<file path="src/rtl/re_readout_capture.sv">
// Readout capture: samples ADC data on strobe falls during READOUT and streams them out through a small FIFO.
// Sample is visible on Pix_valid one cycle after its strobe fall; a full FIFO without a pop drops the sample and sets Overflow.

module re_fifo #(
  parameter int W     = 8,
  parameter int DEPTH = 4
) (
  input  logic         Clk,
  input  logic         Reset_n,
  input  logic         Clr,
  input  logic         Push,
  input  logic         Pop,
  input  logic [W-1:0] Wr_dat,
  output logic [W-1:0] Rd_dat,
  output logic         Empty,
  output logic         Full
);
  localparam int AW = (DEPTH > 1) ? $clog2(DEPTH) : 1;

  logic [W-1:0]  mem [DEPTH];
  logic [AW-1:0] wr_ptr;
  logic [AW-1:0] rd_ptr;
  logic [AW:0]   count;
  logic          do_push;
  logic          do_pop;

  assign Empty   = (count == '0);
  assign Full    = (count == (AW+1)'(DEPTH));
  assign do_pop  = Pop & ~Empty;
  // A pop frees the head slot, so a push into a full FIFO still lands.
  assign do_push = Push & (~Full | do_pop);
  assign Rd_dat  = mem[rd_ptr];

  always_ff @(posedge Clk) begin
    if (do_push && !Clr) mem[wr_ptr] <= Wr_dat;
  end

  always_ff @(posedge Clk or negedge Reset_n) begin
    if (!Reset_n) begin
      wr_ptr <= '0;
      rd_ptr <= '0;
      count  <= '0;
    end else if (Clr) begin
      wr_ptr <= '0;
      rd_ptr <= '0;
      count  <= '0;
    end else begin
      if (do_push) wr_ptr <= wr_ptr + 1'b1;
      if (do_pop)  rd_ptr <= rd_ptr + 1'b1;
      count <= count + (AW+1)'(do_push) - (AW+1)'(do_pop);
    end
  end
endmodule

module re_readout_capture #(
  parameter int DATA_W     = 8,
  parameter int FRAME_PIX  = 4,
  parameter int IDX_W      = 2,
  parameter int FIFO_DEPTH = 4
) (
  input  logic              Clk,
  input  logic              Reset_n,
  input  logic              Init,
  input  logic              Expose,
  input  logic              NRE_1,
  input  logic              NRE_2,
  input  logic              ADC,
  input  logic [DATA_W-1:0] Data_in,
  input  logic              Pix_ready,
  output logic              Pix_valid,
  output logic [DATA_W-1:0] Pix_data,
  output logic              Pix_row,
  output logic [IDX_W-1:0]  Pix_index,
  output logic              Frame_done,
  output logic              Proto_err,
  output logic              Overflow
);
  typedef enum logic [1:0] {S_IDLE, S_EXPOSE, S_READOUT, S_DONE} state_t;

  typedef struct packed {
    logic [DATA_W-1:0] data;
    logic              row;
    logic [IDX_W-1:0]  idx;
  } sample_t;

  state_t           state, state_nxt;
  logic [IDX_W-1:0] pix_cnt, cnt_nxt;
  logic             adc_q, expose_q;
  logic             adc_fall, exp_rise, exp_fall;
  logic             one_low;
  logic             capture, bad_strobe, abort;
  logic             fifo_empty, fifo_full, pop;
  sample_t          push_dat, head;

  assign adc_fall = adc_q & ~ADC;
  assign exp_rise = Expose & ~expose_q;
  assign exp_fall = expose_q & ~Expose;
  assign one_low  = NRE_1 ^ NRE_2;

  always_ff @(posedge Clk or negedge Reset_n) begin
    if (!Reset_n) begin
      adc_q    <= 1'b0;
      expose_q <= 1'b0;
    end else begin
      adc_q    <= ADC;
      expose_q <= Expose;
    end
  end

  always_comb begin
    state_nxt  = state;
    cnt_nxt    = pix_cnt;
    capture    = 1'b0;
    bad_strobe = 1'b0;
    abort      = 1'b0;
    case (state)
      S_IDLE:   if (exp_rise) state_nxt = S_EXPOSE;
      S_EXPOSE: if (exp_fall) begin
        state_nxt = S_READOUT;
        cnt_nxt   = '0;
      end
      S_READOUT: begin
        // A new exposure wins over a strobe landing in the same cycle.
        if (exp_rise) begin
          state_nxt = S_EXPOSE;
          cnt_nxt   = '0;
          abort     = 1'b1;
        end else if (adc_fall) begin
          if (one_low) begin
            capture = 1'b1;
            cnt_nxt = pix_cnt + 1'b1;
            if (pix_cnt == IDX_W'(FRAME_PIX - 1)) state_nxt = S_DONE;
          end else begin
            bad_strobe = 1'b1;
          end
        end
      end
      S_DONE:   state_nxt = S_IDLE;
      default:  state_nxt = S_IDLE;
    endcase
  end

  assign pop      = ~fifo_empty & Pix_ready;
  assign push_dat = '{data: Data_in, row: NRE_1, idx: pix_cnt};

  always_ff @(posedge Clk or negedge Reset_n) begin
    if (!Reset_n) begin
      state     <= S_IDLE;
      pix_cnt   <= '0;
      Proto_err <= 1'b0;
      Overflow  <= 1'b0;
    end else if (Init) begin
      state     <= S_IDLE;
      pix_cnt   <= '0;
      Proto_err <= 1'b0;
      Overflow  <= 1'b0;
    end else begin
      state   <= state_nxt;
      pix_cnt <= cnt_nxt;
      if (bad_strobe || abort)            Proto_err <= 1'b1;
      if (capture && fifo_full && !pop)   Overflow  <= 1'b1;
    end
  end

  re_fifo #(.W($bits(sample_t)), .DEPTH(FIFO_DEPTH)) u_fifo (
    .Clk     (Clk),
    .Reset_n (Reset_n),
    .Clr     (Init),
    .Push    (capture),
    .Pop     (Pix_ready),
    .Wr_dat  (push_dat),
    .Rd_dat  (head),
    .Empty   (fifo_empty),
    .Full    (fifo_full)
  );

  // Payload is forced to zero when nothing is queued so stale entries never leak out.
  assign Pix_valid  = ~fifo_empty;
  assign Pix_data   = Pix_valid ? head.data : '0;
  assign Pix_row    = Pix_valid ? head.row  : 1'b0;
  assign Pix_index  = Pix_valid ? head.idx  : '0;
  assign Frame_done = (state == S_DONE);
endmodule
</file>
<file path="config.mk">
export PLATFORM = ihp-sg13g2
export DESIGN_NAME = re_readout_capture
export DESIGN_NICKNAME = d
export VERILOG_FILES = /design/src/rtl/re_readout_capture.sv
export SDC_FILE = /design/constraint.sdc
export NUM_CORES = 1
export LEC_CHECK = 0
export ABC_AREA = 0
export ABC_CLOCK_PERIOD_IN_PS = 3040
export BUFFER_PORTS_ARGS = -buffer_cell sg13g2_buf_2
export CORE_UTILIZATION = 62
export CTS_BUF_LIST = sg13g2_buf_8 sg13g2_buf_16
export DETAILED_ROUTE_END_ITERATION = 16
export GPL_ROUTABILITY_DRIVEN = 0
export GPL_TIMING_DRIVEN = 0
export PLACE_DENSITY = 0.86
export RECOVER_POWER = 100
export SYNTH_ARGS = -nofsm -noshare
export SYNTH_HDL_FRONTEND = slang
export SYNTH_SLANG_ARGS = --single-unit
</file>
<file path="constraint.sdc">
create_clock -name Clk -period 3.04 [get_ports Clk]
set_input_delay 0.304 -clock Clk [delete_from_list [all_inputs] [get_ports Clk]]
set_output_delay 0.304 -clock Clk [all_outputs]
set_load 0.03 [all_outputs]
</file>
==> Flow_metrics.wiki, run 1 <==
{| class="wikitable"
! Metric !! Value
|-
| Post-detailed-route wirelength per cell || 28.3 um
|-
| N_taps || 0
|-
| Number of optimization iterations in the first detailed-route pass || 4
|-
| Number of violations of the max-capacitance limit || 0
|-
| Metal2 WL || 5250 um
|-
| Average cell area after synthesis || 24.3 um^2
|-
| Total Negative Setup Slacks || 0 ns
|-
| Startpoint class of the critical path || flip-flop
|-
| First-iteration detailed-routing DRC count || 89
|-
| Worst voltage drop across the vdd grid || 0.00260 V
|-
| Number of standard cells in the layout, taps in and fillers out || 319
|-
| HPWL after detailed placement || 5920 um
|-
| Vias in the first global route || 2,075
|-
| Routed Wire Length || 9040 um
|-
| Tcrit/Tclk final || 0.743
|-
| Largest cells by area after synthesis || sg13g2_dfrbpq_1 (56%), sg13g2_mux2_1 (15%), sg13g2_mux4_1 (8.1%), sg13g2_and2_1 (2.5%), sg13g2_buf_8 (1.8%)
|-
| Clock tree from TritonCTS || built
|-
| Time the final worst path needs with I/O delays and setup || 2.26 ns
|-
| Hold path cells || 1
|-
| Proportion of netlist area held by the largest area contributor || 0.560
|-
| Cts-stage hold buffer count || 0
|-
| Ports placed on the boundary || 31
|-
| Antenna Violating Nets Remaining || 0
|-
| Post-layout utilization of the core || 0.823
|-
| Hold/Removal Path Class || primary input to flip-flop
|-
| Post-Syn Instances || 212
|-
| Ranking of synthesized cells by instance count || sg13g2_dfrbpq_1 (59), sg13g2_mux2_1 (44), sg13g2_and2_1 (14)
|-
| Count of cell types in the netlist || 30
|-
| Data arrival time of the critical path || roughly 2.4 ns
|-
| Post-synthesis instance area || 5160 um^2
|-
| Worst max-slew margin expressed relative to the limit || 0.842
|-
| Final Hold Fails || 0
|-
| Core area || 7890 um^2
|-
| Root cell of the clock tree || sg13g2_buf_8
|-
| Number of cells in the design after placement || 297
|-
| Worst hold path endpoint || adc_q
|-
| Most used DFF post-synth || sg13g2_dfrbpq_1
|-
| Initial core utilization || 0.654
|-
| Outcome || finished with violations
|-
| Least-Margin Pin Slew || 0.397 ns
|-
| Required time at the endpoint of the critical path || between 3 and 4 ns
|-
| Number of antenna diodes || 0
|-
| Overall die height || about 130 um
|-
| Register clock-pin slew on the reported worst setup and hold paths || 0.03 ns
|-
| Setup-violating endpoint count in the final report || 0
|-
| Depth of the worst register-to-register path || 7
|-
| Dominant cell type by area after synthesis || sg13g2_dfrbpq_1
|-
| Maximum frequency from static timing analysis || 443 MHz
|-
| Number of antenna violations at the first check in global routing || 0
|-
| Floorplan die area || 15,900 um^2
|-
| FF-to-FF setup slack || approximately 0.78 ns
|-
| Vias per Instance || 5.99
|-
| Number of register bits inferred by synthesis || 59
|-
| Pins over their fanout limit || 1
|-
| Overall global routing resource usage || 0.0848
|-
| Post-cts resize count || 0
|-
| Total gr overflow || 0
|-
| CTS Sinks || between 50 and 60
|-
| Syn-to-layout area delta || 25.8%
|-
| Die width || 126 um
|-
| Count of input and output buffers || 30
|-
| Hold Startpoint || ADC
|-
| Number of buffers created by CTS || 17
|-
| Critical R2R Launch || state[1]
|-
| H-tree depth || 4
|-
| Final slew viol count || 0
|-
| RSZ-0062 raised after global routing || no
|-
| Fraction of final layout cells with drive strength greater than 1 || 0.0909
|-
| WS Path Type || flip-flop to flip-flop
|-
| Remaining routing DRC violations || 0
|-
| Worst flop-to-flop path endpoint || u_fifo.mem[0][8]
|-
| Maximum number of pins on one net before global-route repair || 17
|-
| Leakage Power || 139 nW
|-
| Routed length on Metal4 || 128 um
|-
| Metal3 wirelength from detailed routing || 3630 um
|-
| Worst setup EP type || flip-flop
|-
| Nets || 332
|-
| Wire length of the first global-routing pass || roughly 14,000 um
|-
| Post-CTS setup buffers || 0
|-
| Final Skew || 0.0131 ns
|-
| Sequential element share of the synthesized area || 0.560
|-
| Most common cell in the synthesized netlist || sg13g2_dfrbpq_1
|-
| Std cell rows || 23
|-
| Violated checks || max-fanout violations
|-
| Clock network latency to the later pin of the worst-skew pair || 0.29 ns
|-
| Largest fanout of any net on the critical path || 8
|-
| Power density of the placed cells || 336 nW/um^2
|-
| Vias after detailed routing || 1,912
|-
| Synth warn || 1
|-
| Max Root-Sink Buffers || 2
|}
worst max-delay path, stage by stage, from the launching register on:
cell and delay, ns:
sg13g2_dfrbpq_1 0.20, sg13g2_nor2b_1 0.22, sg13g2_and4_1 0.24, sg13g2_nand2b_1 0.16, sg13g2_nor4_1 0.31, sg13g2_dlygate4sd3_1 0.53, sg13g2_buf_1 0.25, sg13g2_mux2_1 0.23
area by class of cell:
| type | instances | area (um^2) |
|---|---|---|
| Tie cell | 44 | 319 |
| Buffer | 12 | 123 |
| Inverter | 4 | 21.8 |
| Timing Repair Buffer | 42 | 327 |
| Multi-Input combinational cell | 136 | 2030 |
| Clock buffer | 17 | 749 |
| Clock inverter | 5 | 27.2 |
| Sequential cell | 59 | 2890 |
| Fill cell | 278 | 1400 |
per-stage QoR:
stage | hold slack (ns) | power, W | setup WS, ns | cell area, um^2
after global routing | 0.0804 | 0.00223 | 0.657 | 6490
after detailed placement | 0.279 | 0.00111 | 1.20 | 5830
after CTS | 0.108 | 0.00219 | 1.05 | 6610
after global placement | 0.271 | 0.00111 | 1.49 | 5740
final | 0.119 | 0.00218 | 0.783 | 6490
after floorplan | 0.299 | 0.00109 | 1.79 | 5470
power breakdown:
part           total (W)  internal [W]  switching, W
clock            0.00108      0.000790      0.000287
sequential       0.00106       0.00106    0.00000269
combinational  0.0000412     0.0000165     0.0000247
how the worst max path moves through the flow:
stage                     start          endpoint  slack, ns  cells past startpoint
6_report               state[1]  u_fifo.mem[0][8]       0.78                      7
5_1_grt                state[1]  u_fifo.mem[0][5]       0.66                      7
4_1_cts        u_fifo.rd_ptr[0]       Pix_data[4]       1.05                      6
3_5_place_dp              NRE_1  u_fifo.mem[0][7]       1.20                      8
3_3_place_gp              NRE_1  u_fifo.mem[0][9]       1.49                      7
2_1_floorplan             NRE_2  u_fifo.mem[1][0]       1.79                      6
state kept, by name, indices dropped and copies added (netlist names), 2 cells and up:
signal and flops:
state 2, u_fifo.rd_ptr 2, u_fifo.count 3, pix_cnt 2, u_fifo.wr_ptr 2, u_fifo.mem 44
layer usage:
metal | global-route usage | part of all wire | vias to the layer above
Metal1 | - | - | 988
Metal2 | 0.230 | 0.58 | 884
Metal3 | 0.123 | 0.40 | 38
Metal4 | 0 | 0.014 | 2
Metal5 | 0 | 0.0027 | -
placed cells by master (no fill, tap or decap), types with 8 or more instances in the layout:
cell              n
sg13g2_and2_1    14
sg13g2_buf_2     12
sg13g2_mux2_1    44
sg13g2_buf_1     38
sg13g2_nor2b_1    8
sg13g2_dfrbpq_1  59
sg13g2_buf_16    16
sg13g2_tiehi     44
sg13g2_nor2_1    10
sg13g2_inv_1      9
sg13g2_mux4_1    11
kinds of logic (layout without fill, tap and decap cells):
family,Yosys count,in the layout,share of synthesized area
xor gates and xnor gates,7,7,0.0197
AOI/OAI and AO/OA,14,14,0.0281
muxes,55,55,0.236
DFF,59,59,0.560
other,1,44,0.00141
buffers and inverters,16,80,0.0345
and+or+nand+nor,60,60,0.120
Power figures use the tool's default switching activity.
==> run 2: changes to the inputs <==
--- a/config.mk
+++ b/config.mk
@@ -5,15 +5,15 @@
 export SDC_FILE = /design/constraint.sdc
 export NUM_CORES = 1
 export LEC_CHECK = 0
-export ABC_AREA = 0
-export ABC_CLOCK_PERIOD_IN_PS = 3040
+export ABC_AREA = 1
+export ABC_CLOCK_PERIOD_IN_PS = 2100
 export BUFFER_PORTS_ARGS = -buffer_cell sg13g2_buf_2
-export CORE_UTILIZATION = 62
+export CORE_UTILIZATION = 59
 export CTS_BUF_LIST = sg13g2_buf_8 sg13g2_buf_16
 export DETAILED_ROUTE_END_ITERATION = 16
 export GPL_ROUTABILITY_DRIVEN = 0
 export GPL_TIMING_DRIVEN = 0
-export PLACE_DENSITY = 0.86
+export PLACE_DENSITY = 0.82
 export RECOVER_POWER = 100
 export SYNTH_ARGS = -nofsm -noshare
 export SYNTH_HDL_FRONTEND = slang
==> constraint.sdc (replaced) <==
create_clock -name Clk -period 2.1 [get_ports Clk]
set_input_delay 0.21 -clock Clk [delete_from_list [all_inputs] [get_ports Clk]]
set_output_delay 0.21 -clock Clk [all_outputs]
set_load 0.03 [all_outputs]
==> Flow_metrics.wiki, run 2 <==
{| class="wikitable"
! Metric !! Value
|-
| Startpoint class of the critical path || primary input
|-
| Ranking of synthesized cells by instance count || sg13g2_o21ai_1 (74), sg13g2_dfrbpq_1 (59), sg13g2_inv_1 (55)
|-
| Tcrit/Tclk final || 0.895
|-
| Overall die height || 131 um
|-
| Violated checks || max-fanout violations
|-
| Number of antenna violations at the first check in global routing || 0
|-
| Total gr overflow || 0
|-
| Ports placed on the boundary || 31
|-
| HPWL after detailed placement || 8740 um
|-
| Most used DFF post-synth || sg13g2_dfrbpq_1
|-
| Required time at the endpoint of the critical path || 2.24 ns
|-
| Vias per Instance || 5.83
|-
| Synth warn || 1
|-
| Time the final worst path needs with I/O delays and setup || about 1.9 ns
|-
| Average cell area after synthesis || 15.3 um^2
|-
| Worst hold slack || 0.0292 ns
|-
| Worst setup EP type || flip-flop
|-
| Vias after detailed routing || 2,741
|-
| Number of violations of the max-capacitance limit || 0
|-
| Total Negative Setup Slacks || 0 ns
|-
| Floorplan die area || 17,300 um^2
|-
| Vias in the first global route || between 2,000 and 3,000
|-
| Antenna Violating Nets Remaining || 0
|-
| RSZ-0062 raised after global routing || no
|-
| Commonest cells after routing, fill and taps aside || sg13g2_o21ai_1 (74), sg13g2_inv_1 (61), sg13g2_dfrbpq_1 (59)
|-
| Initial core utilization || 0.604
|-
| Sequential element share of the synthesized area || 0.528
|-
| Root cell of the clock tree || sg13g2_buf_8
|-
| Number of buffers created by CTS || 17
|-
| Portion of total power attributed to combinational logic || 0.198
|-
| Syn-to-layout area delta || 24.2%
|-
| Count of input and output buffers || 29
|-
| Clock network power share || 0.377
|-
| Worst max-slew margin expressed relative to the limit || 0.897
|-
| Largest fanout of any net on the critical path || 8
|-
| Post-detailed-route wirelength per cell || approximately 25 um
|-
| Standard cell area after detailed placement || 6180 um^2
|-
| Count of cell types in the netlist || 30
|-
| Most common cell in the synthesized netlist || sg13g2_o21ai_1
|-
| Final Skew || 0.00455 ns
|-
| First-iteration detailed-routing DRC count || 239
|-
| Post-Syn Instances || between 300 and 400
|-
| Worst voltage drop across the vdd grid || 0.00326 V
|-
| Most common cell after layout, fill and taps aside || sg13g2_o21ai_1
|-
| Outcome || finished with violations
|-
| Dominant cell type by area after synthesis || sg13g2_dfrbpq_1
|-
| Maximum frequency from static timing analysis || 532 MHz
|-
| Data arrival time of the critical path || 2.02 ns
|-
| Clock network latency to the later pin of the worst-skew pair || 0.29 ns
|-
| Wire length of the first global-routing pass || 18,400 um
|-
| Nets || slightly below 500
|-
| Fraction of final layout cells with drive strength greater than 1 || 0.0894
|-
| Setup-violating endpoint count in the final report || 0
|-
| Pins over their fanout limit || 1
|-
| Cts-stage hold buffer count || 0
|-
| Post-CTS setup buffers || 0
|-
| Power density of the placed cells || approximately 600 nW/um^2
|-
| Final slew viol count || 0
|-
| Cell area after layout || 6800 um^2
|-
| Number of optimization iterations in the first detailed-route pass || 5
|-
| Number of register bits inferred by synthesis || 59
|-
| Least-Margin Pin Slew || 0.257 ns
|-
| Setup Slack @ Placement || 0.370 ns
|-
| Clock tree from TritonCTS || built
|-
| Hold/Removal Path Class || primary input to flip-flop
|-
| Flip-flop count of the largest register after layout || 44
|-
| Core area || 9070 um^2
|-
| Routed Wire Length || about 12,000 um
|-
| Final Hold Fails || 0
|-
| H-tree depth || 4
|-
| Switching share of total power || 0.254
|-
| Post-cts resize count || 0
|-
| Maximum number of pins on one net before global-route repair || 17
|-
| Switching pwr || 0.00105 W
|-
| Die width || 131 um
|-
| Register ranked first by flip-flop count || u_fifo.mem
|-
| Leakage Power || 190 nW
|-
| Number of antenna diodes || 0
|-
| Register clock-pin slew on the reported worst setup and hold paths || 0.03 ns
|-
| Internal power consumption || 0.00308 W
|-
| Proportion of netlist area held by the largest area contributor || 0.528
|-
| N_taps || 0
|-
| WS Path Type || primary input to flip-flop
|-
| Setup slack after layout || 0.220 ns
|-
| Remaining routing DRC violations || 0
|-
| Post-synthesis instance area || 5480 um^2
|-
| Std cell rows || 25
|-
| Power share of the sequential group || 0.425
|-
| Largest cells by area after synthesis || sg13g2_dfrbpq_1 (53%), sg13g2_o21ai_1 (12%), sg13g2_nand2_1 (6.9%), sg13g2_inv_1 (5.5%), sg13g2_a21oi_1 (4.5%)
|-
| CTS Sinks || 59
|-
| Top Registers || u_fifo.mem x44, u_fifo.count x3
|-
| Max Root-Sink Buffers || 2
|-
| Overall global routing resource usage || 0.0991
|}
-- run 2: changes by cell type after synthesis, sizes merged, moves of 9 or more --
| cell | delta |
|---|---|
| mux2 | -44 |
| mux4 | -11 |
| and2 | -11 |
| nand2 | +60 |
| nand3 | +9 |
| inv | +54 |
| a21oi | +21 |
| o21ai | +71 |
-- run 2: area by class of cell --
type                    instances  area (um^2)
plain buffers                  20          152
clock buffers                  17          749
clock inverters                 5         27.2
fillers                       395         2270
inverters                      58          323
multi-input cells             219         1960
flip-flops and latches         59         2890
tie cells                      44          319
repair buffers                 48          379
-- run 2: per-layer routing --
layer / part of all wire / routed length (um) / global-route usage / up-vias
Metal2: 0.52 / 6220 / 0.261 / 1236
Metal4: 0.072 / 862 / 0.00629 / 4
Metal1: - / - / - / 1379
Metal5: 0.0040 / 48 / 0 / -
Metal3: 0.40 / 4810 / 0.145 / 122
-- run 2: kinds of logic (layout without fill, tap and decap cells) --
group,after synthesis,in the layout,synth area share
AO/OA/AOI/OAI,113,113,0.195
XOR/XNOR,2,2,0.00530
buffers and inverters,78,148,0.108
flip-flops,59,59,0.528
other,1,44,0.00133
AND/OR/NAND/NOR,104,104,0.162
-- run 2: worst max-delay path: stages --
cell and delay [ns]:
sg13g2_dlygate4sd3_1 0.36, sg13g2_buf_1 0.07, sg13g2_nor2_1 0.09, sg13g2_nor2b_2 0.16, sg13g2_nand2_1 0.08, sg13g2_nor2_1 0.11, sg13g2_nand2_1 0.11, sg13g2_nor3_2 0.17
sg13g2_buf_1 0.19, sg13g2_buf_1 0.25, sg13g2_nand2_1 0.14, sg13g2_o21ai_1 0.07
-- run 2: power by group through the flow --
stage | Clock [W] | Combinational, W | Sequential (W)
CTS | 0.00157 | 0.000857 | 0.00175
finish | 0.00156 | 0.000817 | 0.00175
detailed placement | 0 | 0.000848 | 0.00177
floorplan | 0 | 0.000548 | 0.00175
global route | 0.00162 | 0.000896 | 0.00176
global placement | 0 | 0.000798 | 0.00176
-- run 2: per-stage QoR --
stage / total power, W / utilization / std cells
floorplan: 0.00230 / - / 400
global placement: 0.00256 / 0.667 / 429
detailed placement: 0.00261 / 0.681 / 447
CTS: 0.00418 / 0.767 / 469
global route: 0.00428 / 0.750 / 470
finish: 0.00413 / 0.750 / 470
-- run 2: final timing paths --
kind | from | to | slack, ns | depth (start not counted)
min in group asynchronous | Reset_n | pix_cnt[1] | 0.35 | 2
setup reg to reg | state[0] | u_fifo.mem[3][7] | 0.38 | 11
hold / removal | Expose | expose_q | 0.03 | 1
max in group asynchronous | Reset_n | Proto_err | 1.46 | 3
setup / recovery | ADC | u_fifo.mem[3][7] | 0.22 | 12
hold reg to reg | u_fifo.mem[1][6] | u_fifo.mem[1][6] | 0.29 | 2
==> run 3: changes to the inputs <==
--- a/config.mk
+++ b/config.mk
@@ -14,7 +14,7 @@
 export GPL_ROUTABILITY_DRIVEN = 0
 export GPL_TIMING_DRIVEN = 0
 export PLACE_DENSITY = 0.82
-export RECOVER_POWER = 100
+export RECOVER_POWER = 25
 export SYNTH_ARGS = -nofsm -noshare
 export SYNTH_HDL_FRONTEND = slang
 export SYNTH_SLANG_ARGS = --single-unit
==> Flow_metrics.wiki, run 3 (synthesis gave the netlist of run 2 again) <==
{| class="wikitable"
! Metric !! Value
|-
| Outcome || finished with violations
|-
| Number of optimization iterations in the first detailed-route pass || 4
|-
| Clock tree from TritonCTS || built
|-
| Register ranked first by flip-flop count || u_fifo.mem
|-
| Filler instances || 367
|-
| Nets || 483
|-
| Setup slack after layout || about 0.28 ns
|-
| Most common cell after layout, fill and taps aside || sg13g2_o21ai_1
|-
| Largest fanout of any net on the critical path || 8
|-
| Area taken by multi-input logic gates || 1980 um^2
|-
| Top Registers || u_fifo.mem x44, u_fifo.count x3
|-
| Final slew viol count || 0
|-
| Count of input and output buffers || 29
|-
| Critical R2R Launch || adc_q
|-
| Ports placed on the boundary || 31
|-
| Number of antenna violations at the first check in global routing || 0
|-
| CTS Sinks || 59
|-
| Power density of the placed cells || ~600 nW/um^2
|-
| Total Negative Setup Slacks || 0 ns
|-
| Commonest cells after routing, fill and taps aside || sg13g2_o21ai_1 (74), sg13g2_inv_1 (60), sg13g2_dfrbpq_1 (59)
|-
| N_taps || 0
|-
| Endpoint of the most critical setup path || u_fifo.mem[0][9]
|-
| Depth of the worst register-to-register path || 9
|-
| Floorplan die area || 17,300 um^2
|-
| FF+latch area || 2890 um^2
|-
| Overall global routing resource usage || 0.0991
|-
| Remaining routing DRC violations || 0
|-
| Vias per Instance || ~5.8
|-
| Root cell of the clock tree || sg13g2_buf_8
|-
| Number of cells in the design after placement || 447
|-
| Post-detailed-route wirelength per cell || 25.3 um
|-
| Tcrit/Tclk final || 0.866
|-
| Required time at the endpoint of the critical path || 2.25 ns
|-
| Post-layout utilization of the core || 0.767
|-
| Maximum number of pins on one net before global-route repair || 17
|-
| Wire length of the first global-routing pass || 18,400 um
|-
| Number of antenna diodes || 0
|-
| Hold Startpoint || Expose
|-
| Hold/Removal Path Class || primary input to flip-flop
|-
| HPWL after detailed placement || between 8000 and 9000 um
|-
| Number of violations of the max-capacitance limit || 0
|-
| Syn-to-layout area delta || 27.1%
|-
| Violated checks || max-fanout violations
|-
| Leakage Power || 188 nW
|-
| Worst max-slew margin expressed relative to the limit || 0.866
|-
| RSZ-0062 raised after global routing || no
|-
| Max Root-Sink Buffers || 2
|-
| Data arrival time of the critical path || 1.96 ns
|-
| WS Path Type || primary input to flip-flop
|-
| Startpoint class of the critical path || primary input
|-
| Setup-violating endpoint count in the final report || 0
|-
| Time the final worst path needs with I/O delays and setup || 1.82 ns
|-
| Routed Wire Length || 11,900 um
|-
| Vias after detailed routing || between 2,000 and 3,000
|-
| Maximum frequency from static timing analysis || between 500 and 600 MHz
|-
| Total gr overflow || 0
|-
| Initial core utilization || 0.604
|-
| Std cell rows || 25
|-
| Worst voltage drop across the vdd grid || 0.00328 V
|-
| Worst flop-to-flop path endpoint || u_fifo.mem[0][9]
|-
| Number of buffers created by CTS || 17
|-
| Core area || around 9100 um^2
|-
| First-iteration detailed-routing DRC count || approximately 220
|-
| Die width || 131 um
|-
| Antenna Violating Nets Remaining || 0
|-
| Vias in the first global route || 2,721
|-
| Flip-flop count of the largest register after layout || 44
|-
| Overall die height || ~130 um
|-
| Clock network latency to the later pin of the worst-skew pair || 0.29 ns
|-
| Setup Slack @ Placement || 0.370 ns
|-
| Final Hold Fails || 0
|-
| H-tree depth || 4
|-
| Number of standard cells in the layout, taps in and fillers out || 470
|-
| Fraction of final layout cells with drive strength greater than 1 || 0.151
|-
| Register clock-pin slew on the reported worst setup and hold paths || 0.03 ns
|-
| Worst setup EP type || flip-flop
|-
| Final Skew || 0.00406 ns
|-
| Worst setup path startpoint || ADC
|-
| FF-to-FF setup slack || roughly 0.45 ns
|-
| Least-Margin Pin Slew || 0.336 ns
|-
| Pins over their fanout limit || 1
|}
## run 3: changes by cell type in the layout (fill, tap and decap cells not counted), moves of 2 or more
cell and delta:
sg13g2_buf_1 -22, sg13g2_nand2_1 -5, sg13g2_buf_2 +14, sg13g2_buf_4 +2, sg13g2_nand2_2 +5, sg13g2_buf_8 +6
## run 3: worst min path at each step
stage / end / slack (ns) / depth (start not counted)
finish: expose_q / 0.03 / 1
global route: expose_q / 0.01 / 1
CTS: adc_q / 0.006 / 1
detailed placement: u_fifo.mem[1][2] / 0.28 / 2
global placement: u_fifo.mem[1][2] / 0.28 / 2
floorplan: adc_q / 0.24 / 0
## run 3: metrics by stage
step	power (W)	hold WS [ns]	instance area, um^2
floorplan	0.00230	0.242	5790
global placement	0.00256	0.278	6050
detailed placement	0.00261	0.282	6180
CTS	0.00418	0.00628	6960
global route	0.00432	0.0131	6960
finish	0.00417	0.0286	6960
## run 3: power by group
group	total [W]	switching [W]	internal [W]
clock network	0.00156	0.000417	0.00114
registers	0.00176	0.0000622	0.00169
logic	0.000854	0.000575	0.000279
## run 3: area by class of cell
cell class / instances / area share
tie: 44 / 0.0459
sequential: 59 / 0.415
timing repair buffer: 48 / 0.0576
clock buffer: 17 / 0.108
inverter: 58 / 0.0467
clock inverter: 5 / 0.00391
multi-input combinational: 219 / 0.285
buffer: 20 / 0.0386
## run 3: repair_timing
item                      in CTS  in global routing
hold endpoints to repair       0                  1
setup buffers                  0                  0
resized for setup              0                  0
hold buffers                   0                  1
## run 3: worst max-delay path, stage by stage
cell                  delay (ns)
sg13g2_dlygate4sd3_1        0.36
sg13g2_buf_1                0.07
sg13g2_nor2_1               0.09
sg13g2_nor2b_2              0.16
sg13g2_nand3_1              0.18
sg13g2_nor4_2               0.31
sg13g2_buf_8                0.17
sg13g2_buf_1                0.26
sg13g2_nand2_2              0.09
sg13g2_o21ai_1              0.06
## run 3: routing by layer
| layer | share of wire | GRT usage | wire length (um) |
|---|---|---|---|
| Metal2 | 0.51 | 0.261 | 6080 |
| Metal3 | 0.40 | 0.145 | 4790 |
| Metal4 | 0.083 | 0.00629 | 985 |
| Metal5 | 0.0028 | 0 | 33 |
